### config.mk
export PLATFORM = asap7
export DESIGN_NAME = add32_acc_flat
export DESIGN_NICKNAME = d
export VERILOG_FILES = /design/src/rtl/add32_acc_if.sv /design/src/rtl/add32_acc.sv /design/src/flat_wrapper.sv
export SDC_FILE = /design/constraint.sdc
export NUM_CORES = 1
export LEC_CHECK = 0
export ABC_AREA = 1
export BUFFER_PORTS_ARGS = -buffer_cell BUFx2_ASAP7_75t_R
export CAP_MARGIN = 40
export CORE_ASPECT_RATIO = 1.25
export CORE_MARGIN = 2
export CORE_UTILIZATION = 29
export CORNER = BC
export DETAILED_ROUTE_END_ITERATION = 8
export PLACE_DENSITY = 0.56
export SLEW_MARGIN = 30
export SYNTH_ARGS = -nofsm -noshare
export SYNTH_HDL_FRONTEND = slang
export SYNTH_SLANG_ARGS = --single-unit
### constraint.sdc
# times in ps, capacitances in fF
create_clock -name clk -period 325 [get_ports clk]
set_input_delay 81.25 -clock clk [delete_from_list [all_inputs] [get_ports clk]]
set_output_delay 81.25 -clock clk [all_outputs]
set_load 3 [all_outputs]
### src/rtl/add32_acc_if.sv
`default_nettype none
// ============================================================================
// Module   : add32_acc_if
// Brief    : Operand stream and result handshake bundle for add32_acc.
//            ADD32_ACC_SUB_EN adds the per-beat in_sub qualifier.
// Revision : 1.0 - initial release
// ============================================================================
interface add32_acc_if #(
    parameter int COUNT_W = 8
);
    logic               start;
    logic               in_valid;
    logic               in_ready;
    logic [31:0]        in_data;
    logic               in_last;
`ifdef ADD32_ACC_SUB_EN
    logic               in_sub;
`endif
    logic               out_valid;
    logic               out_ready;
    logic [31:0]        out_sum;
    logic               out_c;
    logic               out_flower;
    logic [COUNT_W-1:0] out_count;

    modport master (
`ifdef ADD32_ACC_SUB_EN
        output in_sub,
`endif
        output start, in_valid, in_data, in_last, out_ready,
        input  in_ready, out_valid, out_sum, out_c, out_flower, out_count
    );

    modport slave (
`ifdef ADD32_ACC_SUB_EN
        input  in_sub,
`endif
        input  start, in_valid, in_data, in_last, out_ready,
        output in_ready, out_valid, out_sum, out_c, out_flower, out_count
    );
endinterface
`default_nettype wire

### src/rtl/add32_acc.sv
`default_nettype none
// ============================================================================
// Module   : add32_acc
// Brief    : Packet accumulator with sticky carry/overflow and saturating
//            beat count. Define ADD32_ACC_SUB_EN for per-beat subtraction.
// Revision : 1.0 - initial release
// ============================================================================
module add32_acc #(
    parameter int COUNT_W = 8
) (
    input  logic        clk,
    input  logic        rst_n,
    add32_acc_if.slave  bus
);
    typedef enum logic [1:0] {
        S_IDLE = 2'd0,
        S_ACC  = 2'd1,
        S_DONE = 2'd2
    } state_t;

    localparam logic [COUNT_W-1:0] c_count_max = '1;

    state_t             r_state;
    state_t             w_state_next;
    logic               w_in_ready;
    logic               w_out_valid;
    logic               w_fire;
    logic               w_clear;
    logic               w_sub;
    logic [31:0]        w_operand;
    logic [32:0]        w_sum33;
    logic               w_ovf;
    logic [31:0]        r_acc;
    logic               r_c;
    logic               r_flower;
    logic [COUNT_W-1:0] r_count;

`ifdef ADD32_ACC_SUB_EN
    assign w_sub = bus.in_sub;
`else
    assign w_sub = 1'b0;
`endif

    // Subtraction reuses the adder as acc + ~in_data + 1.
    assign w_operand = w_sub ? ~bus.in_data : bus.in_data;
    assign w_sum33   = {1'b0, r_acc} + {1'b0, w_operand} + {32'd0, w_sub};
    assign w_ovf     = (r_acc[31] == w_operand[31]) && (w_sum33[31] != r_acc[31]);

    assign w_fire  = w_in_ready && bus.in_valid;
    assign w_clear = (r_state == S_IDLE) && bus.start;

    always_ff @(posedge clk or negedge rst_n) begin
        if (!rst_n) begin
            r_state <= S_IDLE;
        end else begin
            r_state <= w_state_next;
        end
    end

    always_comb begin
        w_state_next = r_state;
        w_in_ready   = 1'b0;
        w_out_valid  = 1'b0;
        case (r_state)
            S_IDLE: begin
                if (bus.start) begin
                    w_state_next = S_ACC;
                end
            end
            S_ACC: begin
                w_in_ready = 1'b1;
                if (bus.in_valid && bus.in_last) begin
                    w_state_next = S_DONE;
                end
            end
            S_DONE: begin
                w_out_valid = 1'b1;
                if (bus.out_ready) begin
                    w_state_next = S_IDLE;
                end
            end
            default: begin
                w_state_next = S_IDLE;
            end
        endcase
    end

    always_ff @(posedge clk or negedge rst_n) begin
        if (!rst_n) begin
            r_acc    <= 32'd0;
            r_c      <= 1'b0;
            r_flower <= 1'b0;
            r_count  <= '0;
        end else if (w_clear) begin
            r_acc    <= 32'd0;
            r_c      <= 1'b0;
            r_flower <= 1'b0;
            r_count  <= '0;
        end else if (w_fire) begin
            r_acc    <= w_sum33[31:0];
            r_c      <= r_c | w_sum33[32];
            r_flower <= r_flower | w_ovf;
            if (r_count != c_count_max) begin
                r_count <= r_count + 1'b1;
            end
        end
    end

    // Results stay on the port after DONE until the next start clears them.
    assign bus.in_ready   = w_in_ready;
    assign bus.out_valid  = w_out_valid;
    assign bus.out_sum    = r_acc;
    assign bus.out_c      = r_c;
    assign bus.out_flower = r_flower;
    assign bus.out_count  = r_count;
endmodule
`default_nettype wire

### src/flat_wrapper.sv
// flat-port wrapper written by rule: the top's interface ports become plain ports
module add32_acc_flat 
#(
    parameter int COUNT_W = 8
)
  (clk, rst_n, bus_start, bus_in_valid, bus_in_data, bus_in_last, bus_out_ready, bus_in_ready, bus_out_valid, bus_out_sum, bus_out_c, bus_out_flower, bus_out_count);
  add32_acc_if #(.COUNT_W(COUNT_W)) bus_i ();
  input  logic clk;
  input  logic rst_n;
  input wire logic [$bits(bus_i.start)-1:0] bus_start;
  input wire logic [$bits(bus_i.in_valid)-1:0] bus_in_valid;
  input wire logic [$bits(bus_i.in_data)-1:0] bus_in_data;
  input wire logic [$bits(bus_i.in_last)-1:0] bus_in_last;
  input wire logic [$bits(bus_i.out_ready)-1:0] bus_out_ready;
  output wire logic [$bits(bus_i.in_ready)-1:0] bus_in_ready;
  output wire logic [$bits(bus_i.out_valid)-1:0] bus_out_valid;
  output wire logic [$bits(bus_i.out_sum)-1:0] bus_out_sum;
  output wire logic [$bits(bus_i.out_c)-1:0] bus_out_c;
  output wire logic [$bits(bus_i.out_flower)-1:0] bus_out_flower;
  output wire logic [$bits(bus_i.out_count)-1:0] bus_out_count;
  assign bus_i.start = bus_start;
  assign bus_i.in_valid = bus_in_valid;
  assign bus_i.in_data = bus_in_data;
  assign bus_i.in_last = bus_in_last;
  assign bus_i.out_ready = bus_out_ready;
  assign bus_in_ready = bus_i.in_ready;
  assign bus_out_valid = bus_i.out_valid;
  assign bus_out_sum = bus_i.out_sum;
  assign bus_out_c = bus_i.out_c;
  assign bus_out_flower = bus_i.out_flower;
  assign bus_out_count = bus_i.out_count;
  add32_acc #(.COUNT_W(COUNT_W)) u_core (.clk(clk), .rst_n(rst_n), .bus(bus_i));
endmodule
* Yosys cells after proc, flatten, opt, wreduce, memory -nomap -nowiden *
Index checks and enable logic that the tools add are counted.

operators by class
  magnitude comparators = 0
  $mul = 0
  muxes and demuxes = 15
  $add $sub $neg = 2
  divide/modulo/power cells = 0
  reductions and logical operators = 9
  shifts and indexed selects = 0
  eq/ne operators = 8
  bitwise logic cells = 2

operators by type and width
  cell                                                  count
  2-to-1 mux 32 bit                                     2
  adder 32 x 32 -> 33 bit                               1
  2-to-1 mux 8 bit                                      3
  adder 8 x 1 -> 8 bit (second input constant)          1
  != test 8 bit (second input constant)                 1
  2-to-1 mux 1 bit                                      6
  2-to-1 mux 2 bit                                      3
  one-hot mux 2 bit (3 select lines)                    1
  logical AND 1 bit                                     4
  != test 2 bit (second input constant)                 2
  nonzero test 2 bit                                    2
  AND reduction 3 bit                                   1
  equality test 2 x 1 -> 1 bit (second input constant)  1
  equality test 2 bit (second input constant)           1
  zero test 2 bit                                       1
  != test 2 x 1 -> 1 bit (second input constant)        1
  bitwise OR 1 bit                                      2
  AND reduction 2 bit                                   1
  equality test 1 bit                                   1
  != test 1 bit                                         1

word-level totals
  output and inout port bits = 44
  latch bits = 0
  memories kept = 0
  memory bits (read-only) = 0
  bits in writable memories = 0
  word-level logic and storage cells = 41
  register bits after elaboration = 44

* Depth between registers and ports, before layout *
Gate-level depths: netlist of run 1.

  word-level depth = 6
  depth in mapped cells = 14
  mapped depth without buffers = 14

* Worst setup path before layout of run 1 *
No wires, ideal clock.

  path type = in2reg
  start = input bus_in_data[0]
  end = register u_core.r_acc[20], in the netlist u_core.bus.out_sum[20]
  arrival time = 247.2 ps
  data required time = 309.3 ps
  path slack = 62.2 ps
  buffers on the path = 0
  stages = 12
  path through = NAND2x1 INVx1 FAx1 INVx1 OAI21x1 OAI21x1 NAND2x1 AOI21x1 OAI21x1 NAND2x1 AND2x2 OAI22x1

on the way
  longest elaborated chain between the ends = 3

ends and longest elaborated chain
  item                     line                text
  from (decl)              flat_wrapper.sv:12  input wire logic [$bits(bus_i.in_data)-1:0] bus_in_data;
  adder 32 x 32 -> 33 bit  add32_acc.sv:46     assign w_sum33 = {1'b0, r_acc} + {1'b0, w_operand} + {32'd0, w_sub};
  2-to-1 mux 32 bit        add32_acc.sv:99     end else if (w_fire) begin
  2-to-1 mux 32 bit        add32_acc.sv:94     end else if (w_clear) begin
  to (signal assigned)     add32_acc.sv:100    r_acc <= w_sum33[31:0];
  to (decl)                add32_acc.sv:33     logic [31:0] r_acc;

No other way between the ends. The select of a mux whose other input is x is not followed.
A chain may end at the register's enable or synchronous reset.

* Worst setup path after layout of run 1 *
  start = register u_core.r_acc[0], in the netlist u_core.bus.out_sum[0]
  end = register u_core.r_acc[20], in the netlist u_core.bus.out_sum[20]

on the way
  longest elaborated chain between the ends = 3

ends and longest elaborated chain
  item                     line
  adder 32 x 32 -> 33 bit  add32_acc.sv:46
  2-to-1 mux 32 bit        add32_acc.sv:99
  2-to-1 mux 32 bit        add32_acc.sv:94

No other way between the ends. The select of a mux whose other input is x is not followed.

==> run_results.csv, run 1 <==
group,metric,value,unit
yosys,netlist_area,67.5,um^2
yosys,synthXorXnorAreaFrac,8.12,%
run_status,outcome,"finished clean",
final_layout,final_layout_size_suffix_gt1_share,27.7,%
final_layout,antenna-diode-count,0,
detailed_routing,drt-initial-drc-count,39,
worst_setup_path,setup.worst_path.class,"flip-flop to flip-flop",
hold_path,hp-class,"flip-flop to flip-flop",
clocking,number_of_levels_the_h_tree_was_split_into,2,
power_and_ir_drop,peakVddDrop,3.29,mV
grt,grt_max_degree,45,
power_and_ir_drop,total_leakage_power,43.6,nW
sta,setup-tns-final,0,ps
die,num_rows,62,
die,floorplan.io_pins,82,
grt,global_route_wire_length_before_repair,2.58,mm
yosys,synthDominantCellAreaShare,24.7,%
yosys,synth.largest_area_cell,"DFFASRHQNx1_ASAP7_75t_R",
sta,tcrit_tclk_final,75.4,%
detailed_routing,vias_per_cell,5.92,
place,dp_hpwl,1.39,mm
worst_setup_path,crit_path_max_fanout,5,
yosys,synth.area.top_cells,"DFFASRHQNx1_ASAP7_75t_R, OAI21x1_ASAP7_75t_R, NAND2x1_ASAP7_75t_R",
clocking,clock_pin_slew_on_the_worst_setup_and_hold_paths,19,ps
sta,slew_viol_final,0,
final_layout,ff_latch_area,16.7,um^2
yosys,synth_compound_area_share,28.5,%
clocking,cts_made_buffers,5,
clocking,cts_post_setup_buffers_inserted,0,
yosys,fraction_of_registers_with_async_set_or_reset_after_synthesis,100,%
detailed_routing,drc_errors,0,
place,pre_cts_slack,33.9,ps
clocking,clk_path_buf_depth,2,
yosys,synthCells,599,
sta,max-slew-margin-rel,47.2,%
clocking,clock-sinks,44,
yosys,ys.flop_type,"DFFASRHQNx1_ASAP7_75t_R",
final_layout,layout.cells.non_filler,852,
sta,layout_setup_ws,79.9,ps
detailed_routing,ant_nets,0,
yosys,synthAdderAreaFrac,1.27,%
yosys,combinational_family_with_the_most_area_after_synthesis,"compound AO/OA/AOI/OAI gates",
yosys,ys_top_cells_by_count,"INVx1_ASAP7_75t_R, NAND2x1_ASAP7_75t_R, OAI21x1_ASAP7_75t_R",
worst_setup_path,critical_path_end_type,"flip-flop",
clocking,cts_tree,"done",
clocking,worst_skew_pair_latency,45,ps
die,floorplan.initialDensity,29.8,%
sta,fin_worst_skew,3.23,ps
grt,number_of_global_route_vias_before_repair,4923,
die,floorplan.die_area,372,um^2
clocking,clock_root_buffer,"BUFx4_ASAP7_75t_R",
yosys,yosysMostFrequentCell,"INVx1_ASAP7_75t_R",
yosys,synth_area_per_cell,0.113,um^2
place,gp_routability_congestion,0.558,
place,place_inst,845,
sta,max_clock_freq,4080,MHz
final_layout,area_growth_syn_to_layout,18.0,%
sta,number_of_endpoints_with_negative_hold_slack_in_the_final_report,0,
yosys,synth_seq_cells,44,
die,die_height,21.1,um
detailed_routing,drt_pre_antenna_iters,3,
clocking,post_cts.resized_instances,0,
clocking,ctsHoldBuffers,0,
final_layout,nNetsFinal,767,
yosys,synth.yosys.seq_area_share,24.7,%
final_layout,multiInputGateArea,44.5,um^2
die,die_w,17.6,um
grt,grt_usage,5.52,%
detailed_routing,postRouteWirelength,1.66,mm
job,total_of_max_cap_violations,0,
yosys,ys_types,32,
sta,report.final.setup_viol,0,
sta,fin_crit,245,ps
detailed_routing,routedWlPerCell,1.95,um
yosys,yosys_warnings,1,
worst_setup_path,cp-start-kind,"flip-flop",
sta,setup_repair_after_global_routing_missed_its_margin,"false",
grt,globalRoute.totalOverflow,0,
worst_setup_path,critPathArrivalTime,276,ps
yosys,synthSimpleGateAreaFrac,28.1,%
power_and_ir_drop,pwr_density_cell,22300,nW/um^2
detailed_routing,route.vias.total,5048,
place,io_buffer_count,81,
die,core_area,227,um^2
worst_setup_path,worstPathRequired,356,ps
sta,tightest_slew,169,ps
final_layout,nFillCells,1258,
==> kinds of logic after synthesis <==
logic type	Yosys count
AO/OA/AOI/OAI	168
XOR/XNOR	34
adder cells (fa/ha/maj)	6
buffers and inverters	136
flip-flops	44
other	1
AND/OR/NAND/NOR	210
==> critical path, cell delays in order (launching register included) <==
cell                     delay [ps]
DFFASRHQNx1_ASAP7_75t_R          44
INVx2_ASAP7_75t_R                 9
NAND2x1_ASAP7_75t_R              13
INVx1_ASAP7_75t_R                11
FAx1_ASAP7_75t_R                 24
INVx1_ASAP7_75t_R                13
OAI21x1_ASAP7_75t_R              11
OAI21x1_ASAP7_75t_R              15
NAND2x1_ASAP7_75t_R              16
AOI21x1_ASAP7_75t_R              20
OAI21x1_ASAP7_75t_R              17
NAND2x1_ASAP7_75t_R              12
AND2x2_ASAP7_75t_R               18
OAI22x1_ASAP7_75t_R               8
==> layer usage <==
metal / vias up / routed length (um) / global-route usage [%] / part of all wire, %
M1: 2089 / - / - / -
M2: 2755 / 620 / 11.0 / 37
M3: 150 / 845 / 11.8 / 51
M4: 54 / 120 / 2.14 / 7.2
M5: 0 / 74 / 1.64 / 4.5
M6: 0 / 0 / 0 / 0
M7: - / 0 / 0 / 0
==> placed cells by master (no fill, tap or decap), drive strengths merged <==
master / Yosys / routed
AND2: 36 / 36
AND3: 10 / 10
AO21: 24 / 24
AO22: 1 / 1
AO32: 9 / 9
AOI21: 41 / 41
AOI221: 1 / 1
BUF: 6 / 92
DFFASRHQN: 44 / 44
FA: 1 / 1
INV: 130 / 130
MAJ: 5 / 5
NAND2: 86 / 86
NAND3: 2 / 2
NOR2: 65 / 65
OA21: 11 / 11
OA211: 1 / 1
OAI21: 67 / 67
OAI22: 13 / 13
OR2: 9 / 9
OR3: 1 / 1
OR4: 1 / 1
TIEHI: 1 / 44
XNOR2: 17 / 17
XOR2: 17 / 17
==> state kept, by name (all words and copies together), names as in the netlist <==
| register | count |
|---|---|
| u_core.bus.out_sum | 32 |
| u_core.bus.out_count | 8 |
| u_core.r_state | 2 |
| u_core.bus.out_c | 1 |
| u_core.bus.out_flower | 1 |
==> worst paths after layout <==
check                                 startpoint                     end  slack (ps)  cells past startpoint
max in group asynchronous                  rst_n  u_core.bus.out_sum[14]         226                      1
hold reg to reg            u_core.bus.out_flower   u_core.bus.out_flower          40                      1
min in group asynchronous                  rst_n       u_core.r_state[1]          61                      1
setup / recovery           u_core.bus.out_sum[0]  u_core.bus.out_sum[20]          80                     13
hold / removal             u_core.bus.out_flower   u_core.bus.out_flower          40                      1
setup reg to reg           u_core.bus.out_sum[0]  u_core.bus.out_sum[20]          80                     13
==> stage by stage <==
stage          util [%]  area (um^2)  hold slack (ps)  power (W)
3_5_place_dp       34.7         78.8             39.4    0.00166
4_1_cts            35.1         79.7             40.4    0.00179
5_1_grt            35.1         79.7             41.1    0.00186
3_3_place_gp       34.7         78.8             39.5    0.00165
6_report           35.1         79.7             40.0    0.00177
2_1_floorplan         -         69.4             38.0    0.00144
==> area by class of cell <==
class	count	share of cell area [%]
Multi-Input combinational cell	418	55.9
Tap cell	124	4.54
Inverter	130	7.30
Sequential cell	44	20.9
Tie cell	44	2.42
Clock buffer	7	1.08
Timing Repair Buffer	85	7.85
==> power by group <==
group | leakage (nW) | internal (W) | switching [W]
Combinational | 38.2 | 0.000492 | 0.000785
Clock | 0.685 | 0.0000647 | 0.0000710
Sequential | 4.73 | 0.000272 | 0.0000879
(Power assumes the default switching activity.)
==> run 2: changes to the inputs <==
==> constraint.sdc (replaced) <==
# times in ps, capacitances in fF
create_clock -name clk -period 230 [get_ports clk]
set_input_delay 57.5 -clock clk [delete_from_list [all_inputs] [get_ports clk]]
set_output_delay 57.5 -clock clk [all_outputs]
set_load 3 [all_outputs]
==> run_results.csv, run 2 (same netlist as run 1, synthesis figures left out) <==
group,metric,value,unit
worst_setup_path,r2r_start,"u_core.bus.out_sum[0]",
worst_setup_path,critical_path.startpoint,"u_core.bus.out_sum[0]",
run_status,outcome,"finished clean",
final_layout,antenna-diode-count,0,
grt,globalRoute.totalOverflow,0,
die,die_height,21.1,um
place,gp_routability_congestion,0.566,
grt,grt_usage,5.76,%
clocking,clock_pin_slew_on_the_worst_setup_and_hold_paths,21,ps
grt,number_of_global_route_vias_before_repair,5401,
die,num_rows,62,
clocking,number_of_levels_the_h_tree_was_split_into,2,
final_layout,mostFrequentLayoutCells,"INVx1_ASAP7_75t_R, BUFx3_ASAP7_75t_R, NAND2x1_ASAP7_75t_R, BUFx2_ASAP7_75t_R, OAI21x1_ASAP7_75t_R",
worst_setup_path,worst_path_largest_cell_delay,45,ps
detailed_routing,drt-initial-drc-count,52,
die,floorplan.initialDensity,29.8,%
final_layout,area_growth_syn_to_layout,31.0,%
power_and_ir_drop,report.power.total,0.00286,W
die,floorplan.die_area,372,um^2
sta,tightest_slew,95.0,ps
sta,report.final.setup_viol,0,
place,io_buffer_count,81,
grt,grt_max_degree,24,
sta,max_clock_freq,4430,MHz
clocking,clock_root_buffer,"BUFx4_ASAP7_75t_R",
grt,global_route_wire_length_before_repair,2.70,mm
worst_setup_path,critical_path_buf_inv_count,3,
detailed_routing,drt_pre_antenna_iters,4,
clocking,clk_path_buf_depth,2,
power_and_ir_drop,total_leakage_power,52.2,nW
sta,number_of_endpoints_with_negative_hold_slack_in_the_final_report,0,
detailed_routing,route.vias.total,5563,
place,place_inst,933,
sta,tcrit_tclk_final,98.2,%
clocking,cts_tree,"done",
final_layout,nFillCells,1282,
final_layout,final_layout_size_suffix_gt1_share,36.6,%
power_and_ir_drop,peakVddDrop,6.15,mV
clocking,clock-sinks,44,
detailed_routing,routedWlPerCell,1.83,um
sta,fin_worst_skew,3.14,ps
worst_setup_path,critical_path.slowest_cell,"DFFASRHQNx1_ASAP7_75t_R",
final_layout,final_core_util,39.0,%
detailed_routing,drc_errors,0,
final_layout,layout_commonest_cell,"INVx1_ASAP7_75t_R",
worst_setup_path,critPathArrivalTime,258,ps
worst_setup_path,crit_path_max_fanout,3,
die,core_area,227,um^2
power_and_ir_drop,pwr_density_cell,32400,nW/um^2
final_layout,largest_register_ffs,32,
sta,fin_crit,226,ps
clocking,cts_made_buffers,5,
worst_setup_path,critPathTopFamily,"compound AO/OA/AOI/OAI gates",
detailed_routing,postRouteWirelength,1.74,mm
job,total_of_max_cap_violations,0,
sta,max-slew-margin-rel,70.3,%
worst_setup_path,cp-start-kind,"flip-flop",
final_layout,nNetsFinal,863,
worst_setup_path,crit_top_cell,"OAI21x1_ASAP7_75t_R",
die,floorplan.io_pins,82,
clocking,worst_skew_pair_latency,45,ps
sta,setup_repair_after_global_routing_missed_its_margin,"true",
clocking,ctsHoldBuffers,0,
sta,slew_viol_final,0,
worst_setup_path,critical_path_end_type,"flip-flop",
worst_setup_path,worstPathRequired,262,ps
hold_path,hp-class,"input pin to async pin",
worst_setup_path,setup.worst_path.class,"flip-flop to flip-flop",
final_layout,layout.cells.non_filler,949,
die,die_w,17.6,um
place,dp_hpwl,1.49,mm
detailed_routing,ant_nets,0,
detailed_routing,vias_per_cell,5.86,
worst_setup_path,worstPathCellList,"INVx2, NAND2x2, INVx2, FAx1, INVx1, OAI21x1, NOR2x1, OAI21x1, NOR2x1, OAI21x1, NAND2x1, AOI21x1, OAI21x1, OAI21x1",
-- run 2: path summary, 6_finish.rpt --
| check | slack, ps | endpoint | depth (start not counted) |
|---|---|---|---|
| max in group asynchronous | 150 | u_core.bus.out_sum[13] | 2 |
| worst min register to register | 40 | u_core.bus.out_flower | 1 |
| worst max register to register | 4 | u_core.bus.out_sum[26] | 14 |
| min in group clk | 25 | u_core.r_state[1] | 3 |
| worst max-delay path | 4 | u_core.bus.out_sum[26] | 14 |
| worst min-delay path | 18 | u_core.r_state[1] | 1 |
-- run 2: report_power, final --
part           switching (W)  internal (W)
logic                0.00121      0.000974
clock network       0.000105     0.0000937
registers          0.0000949      0.000383
total                0.00141       0.00145
-- run 2: per-layer routing --
metal	vias to the layer above	wire, um	GRT usage, %
M7	-	0	0
M6	0	0	0
M1	2283	-	-
M5	0	74	1.59
M4	53	132	2.10
M3	198	897	12.7
M2	3029	635	11.3
-- run 2: timing repair --
item | 4_1_cts | 5_1_grt
pin swaps | 2 | 21
gates resized for setup | 0 | 2
setup endpoints to repair | 6 | 13
setup buffers | 4 | 4
-- run 2: area by class of cell --
cell class	count	area (um^2)	share of cell area, %
inverter	130	5.83	6.59
sequential	44	16.7	18.9
clock buffer	7	0.860	0.972
timing repair buffer	181	14.8	16.8
tie	44	1.92	2.18
multi-input combinational	418	44.6	50.5
clock inverter	1	0.0729	0.0824
tap	124	3.62	4.09
-- run 2: worst register-to-register path, delay by kind of cell (launching register included) --
family,cells,stage delay [ps]
AO/OA/AOI/OAI,6,74
AND/OR/NAND/NOR,4,49
flip-flops,1,45
buffers and inverters,3,28
adder cells (fa/ha/maj),1,18
-- run 2: metrics by stage --
stage | hold slack [ps] | setup slack, ps | setup TNS, ps | area (um^2)
after global routing | 16.6 | -8.17 | -31.9 | 88.5
final | 18.4 | 4.22 | 0 | 88.5
after global placement | 39.5 | -25.2 | -262 | 86.8
after detailed placement | 39.7 | -25.9 | -270 | 86.8
after CTS | 19.0 | 0.116 | 0 | 88.0
after floorplan | 38.0 | -4.71 | -12.5 | 69.5
==> run 3: changes to the inputs <==
--- a/config.mk
+++ b/config.mk
@@ -13,6 +13,7 @@
 export CORE_UTILIZATION = 29
 export CORNER = BC
 export DETAILED_ROUTE_END_ITERATION = 8
+export MAX_ROUTING_LAYER = M5
 export PLACE_DENSITY = 0.56
 export SLEW_MARGIN = 30
 export SYNTH_ARGS = -nofsm -noshare
==> run_results.csv, run 3 (same netlist as run 1, synthesis figures left out) <==
group,metric,value,unit
run_status,outcome,"finished clean",
power_and_ir_drop,pwr_density_cell,32300,nW/um^2
clocking,clock_pin_slew_on_the_worst_setup_and_hold_paths,23,ps
final_layout,final_layout_size_suffix_gt1_share,36.7,%
sta,fin_crit,227,ps
die,floorplan.initialDensity,29.8,%
sta,setup-tns-final,0,ps
grt,grt_max_degree,24,
place,io_buffer_count,81,
clocking,clk_path_buf_depth,2,
detailed_routing,drc_errors,0,
sta,max-slew-margin-rel,70.3,%
final_layout,area_growth_syn_to_layout,31.0,%
job,total_of_max_cap_violations,0,
worst_setup_path,critical_path.slowest_cell,"DFFASRHQNx1_ASAP7_75t_R",
detailed_routing,drt-initial-drc-count,72,
worst_setup_path,crit_top_cell,"OAI21x1_ASAP7_75t_R",
final_layout,antenna-diode-count,0,
detailed_routing,drt_pre_antenna_iters,4,
die,die_w,17.6,um
worst_setup_path,cp-start-kind,"flip-flop",
worst_setup_path,setup.worst_path.class,"flip-flop to flip-flop",
clocking,cts_tree,"done",
sta,fin_worst_skew,4.14,ps
place,placement.cell_area,86.8,um^2
die,die_height,21.1,um
sta,tcrit_tclk_final,98.8,%
sta,setup_repair_after_global_routing_missed_its_margin,"true",
clocking,clock_root_buffer,"BUFx4_ASAP7_75t_R",
hold_path,hp-class,"input pin to async pin",
worst_setup_path,worstPathRequired,263,ps
die,core_area,227,um^2
clocking,number_of_levels_the_h_tree_was_split_into,2,
power_and_ir_drop,peakVddDrop,5.34,mV
detailed_routing,postRouteWirelength,1.73,mm
grt,globalRoute.totalOverflow,0,
worst_setup_path,rr_endpoint,"u_core.bus.out_sum[26]",
detailed_routing,vias_per_cell,5.76,
clocking,worst_skew_pair_latency,46,ps
final_layout,stdcell_area,88.5,um^2
clocking,ctsHoldBuffers,0,
worst_setup_path,critPathArrivalTime,260,ps
die,num_rows,62,
worst_setup_path,worstPathCellList,"INVx2, NAND2x2, INVx2, FAx1, INVx1, OAI21x1, NOR2x1, OAI21x1, NOR2x1, OAI21x1, NAND2x1, AOI21x1, AND2x2, OAI21x1",
final_layout,layout_commonest_cell,"INVx1_ASAP7_75t_R",
sta,report.final.setup_viol,0,
grt,number_of_global_route_vias_before_repair,5321,
die,floorplan.die_area,372,um^2
clocking,cts_made_buffers,5,
final_layout,final_core_util,39.0,%
grt,global_route_wire_length_before_repair,2.67,mm
final_layout,largest_register_ffs,32,
detailed_routing,route.vias.total,5465,
clocking,clock-sinks,44,
worst_setup_path,worst_path_largest_cell_delay,44,ps
final_layout,nNetsFinal,863,
worst_setup_path,crit_path_max_fanout,3,
detailed_routing,routedWlPerCell,1.82,um
worst_setup_path,critical_path_end_type,"flip-flop",
worst_setup_path,worst_case_register_to_register_setup_slack,3,ps
power_and_ir_drop,report.power.total,0.00286,W
worst_setup_path,worst_r2r_path_depth,14,
sta,max_clock_freq,4400,MHz
detailed_routing,ant_nets,0,
place,gp_routability_congestion,0.621,
place,dp_hpwl,1.49,mm
sta,tightest_slew,95.0,ps
sta,number_of_endpoints_with_negative_hold_slack_in_the_final_report,0,
die,floorplan.io_pins,82,
power_and_ir_drop,total_leakage_power,52.1,nW
final_layout,mostFrequentLayoutCells,"INVx1_ASAP7_75t_R, BUFx3_ASAP7_75t_R, NAND2x1_ASAP7_75t_R, BUFx2_ASAP7_75t_R, OAI21x1_ASAP7_75t_R",
worst_setup_path,r2r_start,"u_core.bus.out_sum[0]",
grt,grt_usage,7.53,%
sta,slew_viol_final,0,
==> run 3: changes by cell type in the layout (fill, tap and decap cells not counted) <==
cell / delta
AND2x4_ASAP7_75t_R: -1
NAND2x2_ASAP7_75t_R: +1
NAND2x1_ASAP7_75t_R: -1
AND2x2_ASAP7_75t_R: +1
==> run 3: layer usage <==
| metal | global-route usage, % | wire length [um] | up-vias | share of wire [%] |
|---|---|---|---|---|
| M6 | - | 0 | 0 | 0 |
| M4 | 2.14 | 132 | 56 | 7.6 |
| M2 | 11.4 | 622 | 2954 | 36 |
| M1 | - | - | 2282 | - |
| M7 | - | 0 | - | 0 |
| M3 | 12.6 | 894 | 173 | 52 |
| M5 | 1.83 | 80 | 0 | 4.6 |
==> run 3: where the power goes <==
group          internal [W]  leakage [nW]  total, W  switching, W
registers          0.000383          4.73  0.000482     0.0000982
clock network     0.0000937         0.734  0.000201      0.000107
logic              0.000971          46.6   0.00218       0.00121
total               0.00145          52.1   0.00286       0.00141
==> run 3: critical path, delay by kind of cell, from the launching register on <==
kind,cells,cell delay (ps)
adder cells (fa/ha/maj),1,16
AND/OR/NAND/NOR,5,66
buffers and inverters,3,30
AO/OA/AOI/OAI,5,57
flip-flops,1,44
==> run 3: how the worst max path moves through the flow <==
stage                                        end                  start  slack (ps)
after floorplan           u_core.bus.out_sum[28]         bus_in_data[0]          -5
after global placement    u_core.bus.out_sum[26]         bus_in_data[0]         -25
after detailed placement  u_core.bus.out_sum[26]         bus_in_data[0]         -26
after CTS                 u_core.bus.out_sum[26]  u_core.bus.out_sum[0]        -0.5
after global routing      u_core.bus.out_sum[26]  u_core.bus.out_sum[0]          -6
final                     u_core.bus.out_sum[26]  u_core.bus.out_sum[0]           3
==> run 3: what timing repair did <==
item / 4_1_cts / 5_1_grt
gates resized for setup: 0 / 2
endpoints found under the setup margin: 6 / 10
setup buffers: 4 / 3
pin swaps: 2 / 17
==> run 3: stage by stage <==
step,setup WS [ps],hold WS [ps],std cells
2_1_floorplan,-4.71,38.0,642
3_3_place_gp,-25.4,39.6,934
3_5_place_dp,-26.4,39.8,934
4_1_cts,-0.506,19.1,946
5_1_grt,-5.78,16.2,949
6_report,2.69,19.2,949
==> run 3: area by class of cell <==
class | count | area (um^2)
fillers | 1319 | 138
multi-input cells | 418 | 44.6
flip-flops and latches | 44 | 16.7
repair buffers | 181 | 14.8
inverters | 130 | 5.83
well taps | 124 | 3.62
tie cells | 44 | 1.92
clock buffers | 7 | 0.860
clock inverters | 1 | 0.0729
